===== config.mk =====
export PLATFORM = ihp-sg13g2
export DESIGN_NAME = mem_fifo_loader_flat
export DESIGN_NICKNAME = d
export VERILOG_FILES = /design/src/rtl/mem_fifo_loader_pkg.sv /design/src/rtl/mem_fifo_loader_if.sv /design/src/rtl/mem_fifo_loader_word_unpacker.sv /design/src/rtl/mem_fifo_loader.sv /design/src/flat_wrapper.sv
export SDC_FILE = /design/constraint.sdc
export NUM_CORES = 1
export LEC_CHECK = 0
export ABC_AREA = 1
export BUFFER_PORTS_ARGS = -buffer_cell sg13g2_buf_1
export CELL_PAD_IN_SITES_DETAIL_PLACEMENT = 1
export CELL_PAD_IN_SITES_GLOBAL_PLACEMENT = 2
export CORE_ASPECT_RATIO = 1.1
export CORE_MARGIN = 24
export CORE_UTILIZATION = 37
export DETAILED_ROUTE_END_ITERATION = 10
export HOLD_SLACK_MARGIN = 0.03
export MAX_ROUTING_LAYER = Metal4
export PLACE_DENSITY_LB_ADDON = 0.1
export RECOVER_POWER = 100
export SLEW_MARGIN = 20
export SYNTH_ARGS = -nofsm -noshare
export SYNTH_HDL_FRONTEND = slang
export SYNTH_SLANG_ARGS = --single-unit

===== constraint.sdc =====
create_clock -name clk -period 1.75 [get_ports clk]
set_input_delay 0.175 -clock clk [delete_from_list [all_inputs] [get_ports clk]]
set_output_delay 0.175 -clock clk [all_outputs]
set_load 0.01 [all_outputs]

===== src/rtl/mem_fifo_loader_pkg.sv =====
`default_nettype none
// ============================================================================
// Module      : mem_fifo_loader_pkg
// Description : Shared matrix-vector constants, FIFO index type and the
//               loader state encoding.
// Revision    : 1.0 - initial release
// ============================================================================
package mem_fifo_loader_pkg;

  // Default geometry shared with the multiplier and its FIFO array
  localparam int c_NUM_ROWS = 8;
  localparam int c_DATA_W   = 8;
  localparam int c_WORD_W   = 64;
  localparam int c_ADDR_W   = 32;
  localparam int c_BPW      = c_WORD_W / c_DATA_W;

  // Index into the NUM_ROWS+1 input FIFOs (vector FIFO is the last one)
  typedef logic [$clog2(c_NUM_ROWS + 1)-1:0] fifo_idx_t;

  // Loader FSM encoding
  typedef enum logic [2:0] {
    S_IDLE      = 3'd0,
    S_REQ       = 3'd1,
    S_WAIT_DATA = 3'd2,
    S_UNPACK    = 3'd3,
    S_DONE      = 3'd4
  } loader_state_t;

endpackage
`default_nettype wire


===== src/rtl/mem_fifo_loader_if.sv =====
`default_nettype none
// ============================================================================
// Module      : mem_fifo_loader_if
// Description : Control, memory-read and FIFO-write signals of the loader.
//               master = loader side, slave = memory/FIFO/controller side.
// Revision    : 1.0 - initial release
// ============================================================================
interface mem_fifo_loader_if #(
  parameter int NUM_ROWS = 8,
  parameter int DATA_W   = 8,
  parameter int WORD_W   = 64,
  parameter int ADDR_W   = 32
) ();

  logic                fill;
  logic                busy;
  logic                done;
  logic [ADDR_W-1:0]   mem_address;
  logic                mem_read;
  logic                mem_waitrequest;
  logic [WORD_W-1:0]   mem_readdata;
  logic                mem_readdatavalid;
  logic [NUM_ROWS:0]   fifo_sel;
  logic [DATA_W-1:0]   fifo_din;
  logic                fifo_wren;
  logic [NUM_ROWS:0]   fifo_full;

  modport master (
    input  fill,
    output busy,
    output done,
    output mem_address,
    output mem_read,
    input  mem_waitrequest,
    input  mem_readdata,
    input  mem_readdatavalid,
    output fifo_sel,
    output fifo_din,
    output fifo_wren,
    input  fifo_full
  );

  modport slave (
    output fill,
    input  busy,
    input  done,
    input  mem_address,
    input  mem_read,
    output mem_waitrequest,
    output mem_readdata,
    output mem_readdatavalid,
    input  fifo_sel,
    input  fifo_din,
    input  fifo_wren,
    output fifo_full
  );

endinterface
`default_nettype wire


===== src/rtl/mem_fifo_loader_word_unpacker.sv =====
`default_nettype none
// ============================================================================
// Module      : mem_fifo_loader_word_unpacker
// Description : Holds one memory word and presents it one element at a time,
//               least-significant element first, flagging the last one.
// Revision    : 1.0 - initial release
// ============================================================================
module mem_fifo_loader_word_unpacker #(
  parameter int DATA_W = 8,
  parameter int WORD_W = 64
) (
  input  logic              clk,
  input  logic              rst_n,
  input  logic              load,
  input  logic [WORD_W-1:0] word_in,
  input  logic              advance,
  output logic [DATA_W-1:0] byte_out,
  output logic              last_byte
);

  localparam int c_BPW    = WORD_W / DATA_W;
  localparam int c_BIDX_W = $clog2(c_BPW);

  typedef logic [c_BIDX_W-1:0] bidx_t;

  logic [c_BPW-1:0][DATA_W-1:0] r_word_q;
  bidx_t                        r_byte_idx;

  // Capture a fresh word (restarting at element 0) or step to the next element
  always_ff @(posedge clk or negedge rst_n) begin
    if (!rst_n) begin
      r_word_q   <= '0;
      r_byte_idx <= '0;
    end else if (load) begin
      r_word_q   <= word_in;
      r_byte_idx <= '0;
    end else if (advance) begin
      r_byte_idx <= last_byte ? '0 : r_byte_idx + bidx_t'(1);
    end
  end

  assign byte_out  = r_word_q[r_byte_idx];
  assign last_byte = (r_byte_idx == bidx_t'(c_BPW - 1));

endmodule
`default_nettype wire


===== src/rtl/mem_fifo_loader.sv =====
`default_nettype none
// ============================================================================
// Module      : mem_fifo_loader
// Description : On a fill pulse reads NUM_ROWS matrix rows plus one vector
//               word from memory and scatters their bytes into the one-hot
//               selected input FIFOs, honouring FIFO full back-pressure.
// Revision    : 1.0 - initial release
// ============================================================================
module mem_fifo_loader
  import mem_fifo_loader_pkg::*;
#(
  parameter int                NUM_ROWS  = c_NUM_ROWS,
  parameter int                DATA_W    = c_DATA_W,
  parameter int                WORD_W    = c_WORD_W,
  parameter int                ADDR_W    = c_ADDR_W,
  parameter logic [ADDR_W-1:0] BASE_ADDR = '0
) (
  input  logic                clk,
  input  logic                rst_n,
  mem_fifo_loader_if.master   bus
);

  localparam int c_IDX_W = $clog2(NUM_ROWS + 1);

  typedef logic [c_IDX_W-1:0] widx_t;

  loader_state_t      r_state;
  loader_state_t      w_state_nxt;
  widx_t              r_word_idx;
  widx_t              w_word_idx_nxt;

  logic               w_load;
  logic               w_advance;
  logic               w_last_byte;
  logic [DATA_W-1:0]  w_byte;

  logic               w_busy;
  logic               w_done;
  logic               w_mem_read;
  logic [ADDR_W-1:0]  w_mem_address;
  logic [NUM_ROWS:0]  w_fifo_sel;
  logic [DATA_W-1:0]  w_fifo_din;
  logic               w_fifo_wren;

  mem_fifo_loader_word_unpacker #(
    .DATA_W (DATA_W),
    .WORD_W (WORD_W)
  ) u_unpacker (
    .clk       (clk),
    .rst_n     (rst_n),
    .load      (w_load),
    .word_in   (bus.mem_readdata),
    .advance   (w_advance),
    .byte_out  (w_byte),
    .last_byte (w_last_byte)
  );

  // State and word counter; async reset parks the loader in IDLE at row 0
  always_ff @(posedge clk or negedge rst_n) begin
    if (!rst_n) begin
      r_state    <= S_IDLE;
      r_word_idx <= '0;
    end else begin
      r_state    <= w_state_nxt;
      r_word_idx <= w_word_idx_nxt;
    end
  end

  // Next-state and outputs; select/data are only driven while unpacking
  always_comb begin
    w_state_nxt    = r_state;
    w_word_idx_nxt = r_word_idx;
    w_load         = 1'b0;
    w_advance      = 1'b0;
    w_busy         = 1'b1;
    w_done         = 1'b0;
    w_mem_read     = 1'b0;
    w_mem_address  = '0;
    w_fifo_sel     = '0;
    w_fifo_din     = '0;
    w_fifo_wren    = 1'b0;

    case (r_state)
      S_IDLE: begin
        w_busy = 1'b0;
        if (bus.fill) begin
          w_state_nxt    = S_REQ;
          w_word_idx_nxt = '0;
        end
      end

      S_REQ: begin
        w_mem_read    = 1'b1;
        w_mem_address = BASE_ADDR + ADDR_W'(r_word_idx);
        if (!bus.mem_waitrequest) begin
          w_state_nxt = S_WAIT_DATA;
        end
      end

      S_WAIT_DATA: begin
        // Only one read is ever outstanding, so the first valid beat is ours
        if (bus.mem_readdatavalid) begin
          w_load      = 1'b1;
          w_state_nxt = S_UNPACK;
        end
      end

      S_UNPACK: begin
        w_fifo_sel[r_word_idx] = 1'b1;
        w_fifo_din             = w_byte;
        w_fifo_wren            = ~bus.fifo_full[r_word_idx];
        w_advance              = w_fifo_wren;
        if (w_fifo_wren && w_last_byte) begin
          w_word_idx_nxt = r_word_idx + widx_t'(1);
          w_state_nxt    = (r_word_idx == widx_t'(NUM_ROWS)) ? S_DONE : S_REQ;
        end
      end

      S_DONE: begin
        w_done      = 1'b1;
        w_state_nxt = S_IDLE;
      end

      default: begin
        w_state_nxt = S_IDLE;
      end
    endcase
  end

  assign bus.busy        = w_busy;
  assign bus.done        = w_done;
  assign bus.mem_read    = w_mem_read;
  assign bus.mem_address = w_mem_address;
  assign bus.fifo_sel    = w_fifo_sel;
  assign bus.fifo_din    = w_fifo_din;
  assign bus.fifo_wren   = w_fifo_wren;

endmodule
`default_nettype wire

===== src/flat_wrapper.sv =====
// flat-port wrapper written by rule: the top's interface ports become plain ports
module mem_fifo_loader_flat import mem_fifo_loader_pkg::*;
#(
  parameter int                NUM_ROWS  = c_NUM_ROWS,
  parameter int                DATA_W    = c_DATA_W,
  parameter int                WORD_W    = c_WORD_W,
  parameter int                ADDR_W    = c_ADDR_W,
  parameter logic [ADDR_W-1:0] BASE_ADDR = '0
)
  (clk, rst_n, bus_fill, bus_busy, bus_done, bus_mem_address, bus_mem_read, bus_mem_waitrequest, bus_mem_readdata, bus_mem_readdatavalid, bus_fifo_sel, bus_fifo_din, bus_fifo_wren, bus_fifo_full);
  mem_fifo_loader_if #(.NUM_ROWS(NUM_ROWS), .DATA_W(DATA_W), .WORD_W(WORD_W), .ADDR_W(ADDR_W)) bus_i ();
  input  logic clk;
  input  logic rst_n;
  input wire logic [$bits(bus_i.fill)-1:0] bus_fill;
  output wire logic [$bits(bus_i.busy)-1:0] bus_busy;
  output wire logic [$bits(bus_i.done)-1:0] bus_done;
  output wire logic [$bits(bus_i.mem_address)-1:0] bus_mem_address;
  output wire logic [$bits(bus_i.mem_read)-1:0] bus_mem_read;
  input wire logic [$bits(bus_i.mem_waitrequest)-1:0] bus_mem_waitrequest;
  input wire logic [$bits(bus_i.mem_readdata)-1:0] bus_mem_readdata;
  input wire logic [$bits(bus_i.mem_readdatavalid)-1:0] bus_mem_readdatavalid;
  output wire logic [$bits(bus_i.fifo_sel)-1:0] bus_fifo_sel;
  output wire logic [$bits(bus_i.fifo_din)-1:0] bus_fifo_din;
  output wire logic [$bits(bus_i.fifo_wren)-1:0] bus_fifo_wren;
  input wire logic [$bits(bus_i.fifo_full)-1:0] bus_fifo_full;
  assign bus_i.fill = bus_fill;
  assign bus_busy = bus_i.busy;
  assign bus_done = bus_i.done;
  assign bus_mem_address = bus_i.mem_address;
  assign bus_mem_read = bus_i.mem_read;
  assign bus_i.mem_waitrequest = bus_mem_waitrequest;
  assign bus_i.mem_readdata = bus_mem_readdata;
  assign bus_i.mem_readdatavalid = bus_mem_readdatavalid;
  assign bus_fifo_sel = bus_i.fifo_sel;
  assign bus_fifo_din = bus_i.fifo_din;
  assign bus_fifo_wren = bus_i.fifo_wren;
  assign bus_i.fifo_full = bus_fifo_full;
  mem_fifo_loader #(.NUM_ROWS(NUM_ROWS), .DATA_W(DATA_W), .WORD_W(WORD_W), .ADDR_W(ADDR_W), .BASE_ADDR(BASE_ADDR)) u_core (.clk(clk), .rst_n(rst_n), .bus(bus_i));
endmodule

==> impl_results.md, run 1 <==
- Predominant post-synthesis flop cell: dfrbpq_1
- Cells after synthesis: approximately 390
- DR vias: 3,026
- Post-detail-place hpwl: roughly 14,000 um
- Finished Cell Area: around 8600 um^2
- Die width: between 150 and 200 um
- Total congestion overflow: 0
- Hold crit path type: primary input to flip-flop
- Most used routing layer: Metal2
- Clock-pin slew on the worst setup and hold paths: approximately 0.03 ns
- Max clock buf depth: 2
- Highest clock rate: between 0.6 and 0.7 GHz
- RSZ-0062 raised after global routing: no
- I/O Buffers: just over 100
- TritonRoute pass-1 iters: 4
- Top cells by count, synth: dfrbpq_1 (74), mux2_1 (64), nand3_1 (40)
- CTS tree: built
- GRT Metal2 Usage: roughly a fifth
- Final WL: around 18,000 um
- Starting Density: a little under two fifths
- Worst-skew pair later-pin latency: approximately 0.29 ns
- Final min period: between 1.5 and 2 ns
- CP Class: flip-flop to primary output
- Nets@finish: a little over 600
- Share of layout cells above drive strength 1: under 10%
- Synth area leaders: dfrbpq_1 (52%), mux2_1 (17%), nand3_1 (5.2%)
- Pwr dens: a little under 900 nW/um^2
- Sw Pwr: about 1.9 mW
- Site row count: 37
- Metal3 usage: between 10% and 20%
- Routed wl Metal4: ~170 um
- Clock Sinks: 74
- Metal3 wire length: 7408 um
- Starting DRT DRC Count: roughly 120
- Total Power: about 7.6 mW
- Synth warn: 1
- Clock Tree Root: buf_8
- Final Hold Slack: 0.06817 ns
- Req. time, crit path: roughly 1.6 ns
- DP Area: between 7000 and 8000 um^2
- Clock skew: around 0.0022 ns
- Place WS: approximately 0.37 ns
- Pins over their fanout limit: 1
- Core ar.: 18,330 um^2
- Fin. Hold Viols: 0
- Initial antenna violation count: 0
- Synth Cell Area: 6989 um^2
- RePlAce Congestion: 0.6454
- Synth top area share: around half
- Status: finished, violations left
- Internal: between 5 and 6 mW
- First-pass GRT wire length: 26,020 um
- Synthesis-stage register bit count: 74
- Vias per cell: 5.688
- N_taps: 0
- Seq/Total Area, Yosys: just over 50%
- Avg WL per Cell: 32.93 um
- Part of the cycle the worst path needs: between 90 and 100%
- ANT nets after route: 0
- Area Overhead vs Synth: 23.05%
- Fin Setup TNS: 0 ns
- Max-cap viol count: 0
- Switching share of power: 24.52%
- Worst-Margin Slew: roughly 0.38 ns
- Vias in the first global route: between 3,000 and 4,000
- Failing checks: fanout limit
- Die height: approximately 190 um
- Rel. slew slack: between 80% and 90%
- Final Max Tran Viols: 0
- Data arrival, critical path: about 1.4 ns
- CP Launch Type: flip-flop
- Part of the power in registers: between 40% and 50%
- Leak pwr: a little over 600 nW
- Setup-failing EPs final: 0
- Most common cell in the netlist: dfrbpq_1
- Setup ws final: between 0.1 and 0.15 ns
- Worst Setup End Kind: primary output
- Clock network fraction of design power: approximately a quarter
- Yosys cell types: 27
- TritonCTS Buffers: 17
- Die Area: around 34,000 um^2
- GR Util Metal4: 0%
- Tot GR Track Use: about a tenth
- CTS H-Tree Depth: 4
- Syn avg cell area: 18.06 um^2
- Critical-path maximum fanout: 8
- Residual DRC count: 0
- Logic pwr share: between 20% and 30%
- I/O pin count: between 100 and 150
- CTS Hold Bufs: 0
- Pin count of the biggest net entering global routing: 17
- Worst VDD drop: roughly 8.0 mV
- Postcts setup bufs: 0
- Routed Metal2 length: ~10000 um
- N_diodes: 0
- FILL cells: ~1,200
- Synth area leader: dfrbpq_1
cells in the final DEF, fill, tap and decap left out:
cell type / count
inv_2: 1
nor3_1: 6
inv_4: 2
nand3_1: 40
dfrbpq_1: 74
buf_1: 135
nand4_1: 6
tielo: 28
a22oi_1: 14
inv_1: 26
a21oi_1: 6
nor2_1: 22
buf_2: 3
nor2b_2: 1
and2_1: 1
nor2b_1: 2
buf_8: 3
nand2b_1: 33
or2_1: 1
o21ai_1: 8
nor2_2: 2
nand2_1: 26
and3_1: 8
nand2_2: 2
buf_16: 16
mux2_1: 64
nor3_2: 2
power groups by stage:
| stage | combinational (mW) | clock (mW) | sequential (mW) |
|---|---|---|---|
| floorplan | 1.49 | 0 | 3.61 |
| global placement | 1.96 | 0 | 3.73 |
| detailed placement | 1.98 | 0 | 3.74 |
| CTS | 2.00 | 1.98 | 3.73 |
| global route | 2.19 | 2.05 | 3.78 |
| finish | 1.96 | 1.95 | 3.72 |
kinds of logic after synthesis:
group / count (synthesis) / synth area share [%]
simple gates: 152 / 19.58
other cells: 1 / 0.1039
buf+inv: 68 / 7.841
flops: 74 / 51.87
mux: 64 / 16.62
compound gates: 28 / 3.991
final cells by class:
type	instances	area, um^2	area share, %
multi-input combinational	244	2798	32.53
timing repair buffer	140	1054	12.26
inverter	23	137.9	1.603
clock inverter	6	32.66	0.3797
sequential	74	3625	42.15
tie	28	203.2	2.363
clock buffer	17	749.3	8.713
flip-flops by register name, indices dropped and copies added (netlist names):
| name | count |
|---|---|
| u_core.r_state | 3 |
| u_core.u_unpacker.r_word_q | 64 |
| u_core.u_unpacker.r_byte_idx | 3 |
| u_core.r_word_idx | 4 |
routing by layer:
layer	share of wire, %	up-vias
Metal5	0	-
Metal4	0.96	0
Metal2	57	1387
Metal1	-	1617
Metal3	42	22
through the flow:
stage	std cells	utilization, %
floorplan	414	-
global placement	509	42.82
detailed placement	509	42.82
CTS	532	47.08
global route	532	46.93
finish	532	46.93
worst max-delay path, stage by stage, from the launching register on:
cell      delay (ns)
dfrbpq_1        0.20
inv_1           0.12
nor2_2          0.15
buf_1           0.22
a22oi_1         0.16
nand3_1         0.06
and3_1          0.12
buf_1           0.12
worst paths after layout:
path | endpoint | slack [ns] | cells past startpoint | from
max | bus_fifo_din[0] | 0.14 | 7 | u_core.u_unpacker.r_byte_idx[1]
min | u_core.u_unpacker.r_word_q[42] | 0.07 | 2 | bus_mem_readdata[42]
max reg2reg | u_core.u_unpacker.r_word_q[40] | 0.19 | 7 | u_core.r_state[1]
min reg2reg | u_core.u_unpacker.r_word_q[39] | 0.31 | 1 | u_core.u_unpacker.r_word_q[39]
max in group asynchronous | u_core.u_unpacker.r_word_q[10] | 1.03 | 3 | rst_n
min in group asynchronous | u_core.u_unpacker.r_word_q[55] | 0.18 | 1 | rst_n
repair_timing:
| action | in CTS | in global routing |
|---|---|---|
| resized for setup | 0 | 3 |
| endpoints found under the setup margin | 0 | 6 |
| endpoints found under the hold margin | 0 | 0 |
No activity file was read; power rests on OpenSTA's default activity.
==> run 2: changes to the inputs <==
Settings changed: PLACE_DENSITY from default to 0.95, PLACE_DENSITY_LB_ADDON 0.1 to default.
==> run 2 against run 1 <==
Against the previous run: the run still ends with fanout limit unresolved; clock power about the same; flip-flop and latch count unchanged; fmax decreased by 0.56%; sequential power increased by 1%; design area decreased by 0.34%; worst hold slack improved by 0.0036 ns; via count increased by 0.89%; combinational power about the same; critical path type unchanged; largest power group unchanged.
==> impl_results.md, run 2 (synthesis gave the netlist of run 1 again) <==
- Data arrival, critical path: 1.44 ns (was 1.43 ns)
- GRT Metal2 Usage: 17.58% (was 18.71%)
- Starting Density: 38.13% (unchanged)
- Pwr dens: 890.5 nW/um^2 (was 887.3 nW/um^2)
- Area Overhead vs Synth: 22.64% (was 23.05%)
- Reg with most FFs: u_core.u_unpacker.r_word_q (unchanged)
- Most common cell after layout, fill and taps aside: buf_1 (unchanged)
- FILL cells: 1,247 (unchanged)
- Postcts setup bufs: 0 (unchanged)
- Residual DRC count: 0 (unchanged)
- CTS tree: built (unchanged)
- Worst VDD drop: 11.02 mV (was 8.030 mV)
- I/O pin count: 131 (unchanged)
- Multi-input logic area: 2791 um^2 (was 2798 um^2)
- CTS Hold Bufs: 0 (unchanged)
- CTS H-Tree Depth: 4 (unchanged)
- Total congestion overflow: 0 (unchanged)
- Commonest non-fill, non-tap cells in the layout: buf_1 (135), dfrbpq_1 (74), mux2_1 (64) (unchanged)
- Vias in the first global route: 3,443 (was 3,491)
- TritonCTS Buffers: 17 (unchanged)
- CP Class: flip-flop to primary output (unchanged)
- Most used routing layer: Metal2 (unchanged)
- Clock-pin slew on the worst setup and hold paths: 0.03 ns (about the same)
- Max-cap viol count: 0 (unchanged)
- Avg WL per Cell: 32.75 um (was 32.93 um)
- Die Area: 34,400 um^2 (unchanged)
- Total Power: 7.632 mW (was 7.631 mW)
- Final Max Tran Viols: 0 (unchanged)
- Setup-failing EPs final: 0 (unchanged)
- Post-detail-place hpwl: 14,660 um (was 14,340 um)
- Part of the cycle the worst path needs: 92.47% (was 91.95%)
- Pin count of the biggest net entering global routing: 17 (unchanged)
- Fin. Hold Viols: 0 (unchanged)
- Share of layout cells above drive strength 1: 5.838% (was 6.015%)
- Max clock buf depth: 2 (unchanged)
- Hold crit path type: primary input to flip-flop (unchanged)
- Worst Setup End Kind: primary output (unchanged)
- Rel. slew slack: 83.25% (was 84.76%)
- Core ar.: 18,330 um^2 (unchanged)
- Worst-skew pair later-pin latency: 0.29 ns (about the same)
- Pins over their fanout limit: 1 (unchanged)
- Final WL: 17,390 um (was 17,520 um)
- TritonRoute pass-1 iters: 4 (unchanged)
- N_diodes: 0 (unchanged)
- Die width: 179.0 um (unchanged)
- Post-CTS sizing: 0 (unchanged)
- Clock Sinks: 74 (unchanged)
- Die height: 192.1 um (unchanged)
- DR vias: 3,053 (was 3,026)
- Tot GR Track Use: 9.569% (was 9.725%)
- Failing checks: fanout limit (unchanged)
- Worst-Margin Slew: 0.4199 ns (was 0.3821 ns)
- Clock skew: 0.002552 ns (was 0.002237 ns)
- I/O Buffers: 102 (unchanged)
- First-pass GRT wire length: 25,580 um (was 26,020 um)
- Status: finished, violations left (unchanged)
- Critical-path maximum fanout: 8 (unchanged)
- GR Util Metal4: 0.09197% (was 0%)
- Initial antenna violation count: 0 (unchanged)
- CP Launch Type: flip-flop (unchanged)
- Vias per cell: 5.750 (was 5.688)
- RePlAce Congestion: 0.6658 (was 0.6454)
- N_taps: 0 (unchanged)
- Starting DRT DRC Count: 131 (was 115)
- Final min period: 1.618 ns (was 1.609 ns)
- RSZ-0062 raised after global routing: no (unchanged)
- FF/Latch Area: 3625 um^2 (unchanged)
- ANT nets after route: 0 (unchanged)
- Nets@finish: 605 (was 606)
- Clock Tree Root: buf_8 (unchanged)
- Fin Setup TNS: 0 ns (unchanged)
- Site row count: 37 (unchanged)
- Highest clock rate: 0.6180 GHz (was 0.6215 GHz)
- Leak pwr: 614.2 nW (was 616.6 nW)
- Metal3 usage: 10.71% (was 10.30%)
- Max FFs per register: 64 (unchanged)
- Req. time, crit path: 1.57 ns (about the same)
- Biggest regs: u_core.u_unpacker.r_word_q: 64 flops, u_core.r_word_idx: 4 flops (unchanged)
## run 2: cell count changes in the layout (fill, tap and decap cells not counted)
cell and change:
buf_8 -1, inv_1 -1, inv_2 +1, nor2_1 -1
nor2_2 +1, nor2b_1 +1, nor2b_2 -1, nor3_1 +1
nor3_2 -1
## run 2: path summary, 6_finish.rpt
path	end	slack, ns	cells past startpoint	start
min reg2reg	u_core.u_unpacker.r_word_q[37]	0.32	1	u_core.u_unpacker.r_word_q[37]
max	bus_fifo_din[1]	0.13	8	u_core.u_unpacker.r_byte_idx[0]
max reg2reg	u_core.u_unpacker.r_word_q[5]	0.13	7	u_core.r_state[1]
min in group asynchronous	u_core.u_unpacker.r_word_q[35]	0.21	1	rst_n
min	u_core.u_unpacker.r_word_q[37]	0.07	2	bus_mem_readdata[37]
max in group asynchronous	u_core.u_unpacker.r_word_q[33]	1.00	3	rst_n
## run 2: final cells by class
| type | count | area share (%) |
|---|---|---|
| Multi-Input combinational cell | 244 | 32.56 |
| Sequential cell | 74 | 42.29 |
| Clock inverter | 6 | 0.3810 |
| Clock buffer | 17 | 8.743 |
| Timing Repair Buffer | 139 | 12.02 |
| Inverter | 23 | 1.630 |
| Tie cell | 28 | 2.371 |
## run 2: critical path: stages, from the launching register on
cell	delay, ns
dfrbpq_1	0.25
buf_2	0.16
inv_1	0.07
buf_1	0.15
nand2b_1	0.07
nand3_1	0.15
nand3_1	0.08
and3_1	0.13
buf_1	0.10
## run 2: per-layer routing
metal / vias up / wire length (um)
Metal1: 1616 / -
Metal2: 1408 / 9551
Metal3: 29 / 7656
Metal4: 0 / 183
Metal5: - / 0
## run 2: stage by stage
stage	cells	util, %	instance area, um^2	worst slack (ns)	hold slack (ns)
after floorplan	414	-	7185	0.6738	0.2720
after global placement	508	42.64	7815	0.4146	0.3073
after detailed placement	508	42.64	7815	0.3737	0.3115
after CTS	531	46.91	8597	0.05164	0.05496
after global routing	531	46.77	8571	0.02026	0.04343
final	531	46.77	8571	0.1318	0.07176
## run 2: power by group
part | switching [mW] | internal [mW]
combinational | 0.957 | 0.976
sequential | 0.356 | 3.40
clock | 0.565 | 1.38
==> run 3: changes to the inputs <==
Settings changed: CORE_UTILIZATION 37 to 34, PLACE_DENSITY 0.95 to 0.94.
Clock period 1.75 ns to 1.5 ns, I/O delays scaled along.
==> run 3 against run 2 <==
Against the previous run: die area grew 6.5%; worst hold slack lost 0.023 ns; design area grew 6.3%; total power grew 19%; highest routed layer unchanged; global-route usage shrank 0.52 points; clock skew grew 0.014 ns; utilization shrank 1.4 points; first-iteration DRC count grew 34%; the flow still finishes with violations (fanout limit).
==> impl_results.md, run 3 (synthesis gave the netlist of run 1 again) <==
- Routed Metal2 length: 9893 um (was 9551 um)
- ANT nets after route: 0 (unchanged)
- TritonCTS Buffers: 17 (unchanged)
- Max FFs per register: 64 (unchanged)
- CTS H-Tree Depth: 4 (unchanged)
- Reg with most FFs: u_core.u_unpacker.r_word_q (unchanged)
- Residual DRC count: 0 (unchanged)
- Part of the cycle the worst path needs: between 90% and 100%
- Most common cell after layout, fill and taps aside: buf_1 (unchanged)
- CP Launch Type: flip-flop (unchanged)
- I/O Buffers: 102 (unchanged)
- DR vias: 3,199 (was 3,053)
- CP Class: flip-flop to flip-flop (was flip-flop to primary output)
- Final Hold Slack: 0.04894 ns (was 0.07176 ns)
- Pwr dens: 1000 nW/um^2 (was 890.5 nW/um^2)
- Core ar.: 20,100 um^2 (was 18,330 um^2)
- Post-detail-place hpwl: 14,520 um (was 14,660 um)
- Tot GR Track Use: 9.045% (was 9.569%)
- Die Area: 36,640 um^2 (was 34,400 um^2)
- Pins over their fanout limit: 1 (unchanged)
- I/O pin count: 131 (unchanged)
- Clock skew: 0.01636 ns (was 0.002552 ns)
- First-pass GRT wire length: 25,980 um (was 25,580 um)
- Status: finished, violations left (unchanged)
- Worst-Margin Slew: 0.2454 ns (was 0.4199 ns)
- RePlAce Congestion: 0.7095 (was 0.6658)
- Vias per cell: 5.692 (was 5.750)
- Final WL: 17,790 um (was 17,390 um)
- Setup-failing EPs final: 0 (unchanged)
- Final min period: approximately 1.4 ns
- Worst-skew pair later-pin latency: 0.30 ns (was 0.29 ns)
- N_diodes: 0 (unchanged)
- Req. time, crit path: 1.68 ns (was 1.57 ns)
- Max-cap viol count: 0 (unchanged)
- Starting Density: 34.78% (was 38.13%)
- Commonest non-fill, non-tap cells in the layout: buf_1 (133), dfrbpq_1 (71), mux2_1 (64) (was buf_1 (135), dfrbpq_1 (74), mux2_1 (64))
- Avg WL per Cell: 31.66 um (was 32.75 um)
- Total congestion overflow: 0 (unchanged)
- Hold crit path type: primary input to flip-flop (unchanged)
- CTS tree: built (unchanged)
- Worst VDD drop: 12.48 mV (was 11.02 mV)
- WP buf/inv: 4 (unchanged)
- CP startpoint: u_core.r_state[2] (was u_core.u_unpacker.r_byte_idx[0])
- Fin Setup TNS: 0 ns (unchanged)
- Rel. slew slack: 90.21% (was 83.25%)
- Die width: 184.7 um (was 179.0 um)
- CP delay by family, top: buffers and inverters (unchanged)
- Hold path start: bus_mem_readdata[20] (was bus_mem_readdata[37])
- TritonRoute pass-1 iters: 4 (unchanged)
- Failing checks: fanout limit (unchanged)
- Clock-pin slew on the worst setup and hold paths: 0.03 ns (about the same)
- Nets@finish: 636 (was 605)
- Highest clock rate: approximately 0.71 GHz
- Biggest regs: u_core.u_unpacker.r_word_q: 64 flops, u_core.r_word_idx: 4 flops (unchanged)
- Pin count of the biggest net entering global routing: 17 (unchanged)
- Clock Tree Root: buf_8 (unchanged)
- Crit path cell chain: inv_1 > nand2_1 > nor2_1 > inv_1 > nor2_1 > buf_4 > buf_1 > mux2_1 (was buf_2 > inv_1 > buf_1 > nand2b_1 > nand3_1 > nand3_1 > and3_1 > buf_1)
- Site row count: 39 (was 37)
- Slowest CP cell: buf_1 (was dfrbpq_1)
- CP peak stage delay: 0.21 ns (was 0.25 ns)
- Die height: 198.4 um (was 192.1 um)
- Worst Setup End Kind: flip-flop (was primary output)
- Metal3 wire length: 7784 um (was 7656 um)
- Share of layout cells above drive strength 1: 9.075% (was 5.838%)
- Final Max Tran Viols: 0 (unchanged)
- Area Overhead vs Synth: 30.37% (was 22.64%)
- Max clock buf depth: 2 (unchanged)
- Routed wl Metal4: 113 um (was 183 um)
- Critical R2R Launch: u_core.r_state[2] (was u_core.r_state[1])
- RSZ-0062 raised after global routing: yes (was no)
- Leak pwr: 704.5 nW (was 614.2 nW)
- Vias in the first global route: 3,438 (was 3,443)
- Data arrival, critical path: 1.60 ns (was 1.44 ns)
- Critical-path maximum fanout: 8 (unchanged)
- Fin. Hold Viols: 0 (unchanged)
- Fin util: 45.34% (was 46.77%)
- N_taps: 0 (unchanged)
- Initial antenna violation count: 0 (unchanged)
- Starting DRT DRC Count: 175 (was 131)
- Clock Sinks: 74 (unchanged)
==> run 3: what timing repair did <==
item	4_1_cts	5_1_grt
setup buffers	2	6
pin swaps	2	2
hold buffers	1	21
endpoints found under the setup margin	9	11
gates resized for setup	9	16
hold endpoints to repair	1	21
==> run 3: worst paths after layout <==
check | cells after the start | slack (ns) | end
setup / recovery | 8 | 0.09 | u_core.u_unpacker.r_word_q[6]
min in group asynchronous | 1 | 0.18 | u_core.u_unpacker.r_word_q[61]
hold / removal | 2 | 0.05 | u_core.u_unpacker.r_word_q[20]
hold reg to reg | 1 | 0.32 | u_core.u_unpacker.r_word_q[39]
setup reg to reg | 8 | 0.09 | u_core.u_unpacker.r_word_q[6]
max in group asynchronous | 3 | 0.76 | u_core.u_unpacker.r_word_q[1]
==> run 3: layer usage <==
layer	up-vias	part of all wire (%)	track usage [%]
Metal4	0	0.64	0.1105
Metal2	1483	56	16.48
Metal5	-	0	-
Metal3	28	44	10.21
Metal1	1688	-	-
==> run 3: stage by stage <==
stage | cell area [um^2] | setup slack, ns | instances | total power [mW]
finish | 9112 | 0.08639 | 562 | 9.116
floorplan | 7185 | 0.4238 | 414 | 5.946
CTS | 8657 | 0.005450 | 535 | 9.015
global route | 9112 | -0.01224 | 562 | 9.566
detailed placement | 7822 | 0.1502 | 509 | 6.662
global placement | 7822 | 0.2215 | 509 | 6.572
==> run 3: layout make-up <==
type / instances / area [um^2]
clock buffers: 17 / 749.3
multi-input cells: 244 / 2801
fillers: 1343 / 10980
inverters: 23 / 150.6
tie cells: 28 / 203.2
flip-flops and latches: 74 / 3631
clock inverters: 6 / 32.66
repair buffers: 170 / 1544
==> run 3: report_power, final <==
group          switching (mW)  internal [mW]  total (mW)
Combinational            1.15           1.29        2.44
Sequential              0.437           3.98        4.41
Clock                   0.656           1.61        2.26
Total                    2.24           6.87        9.12
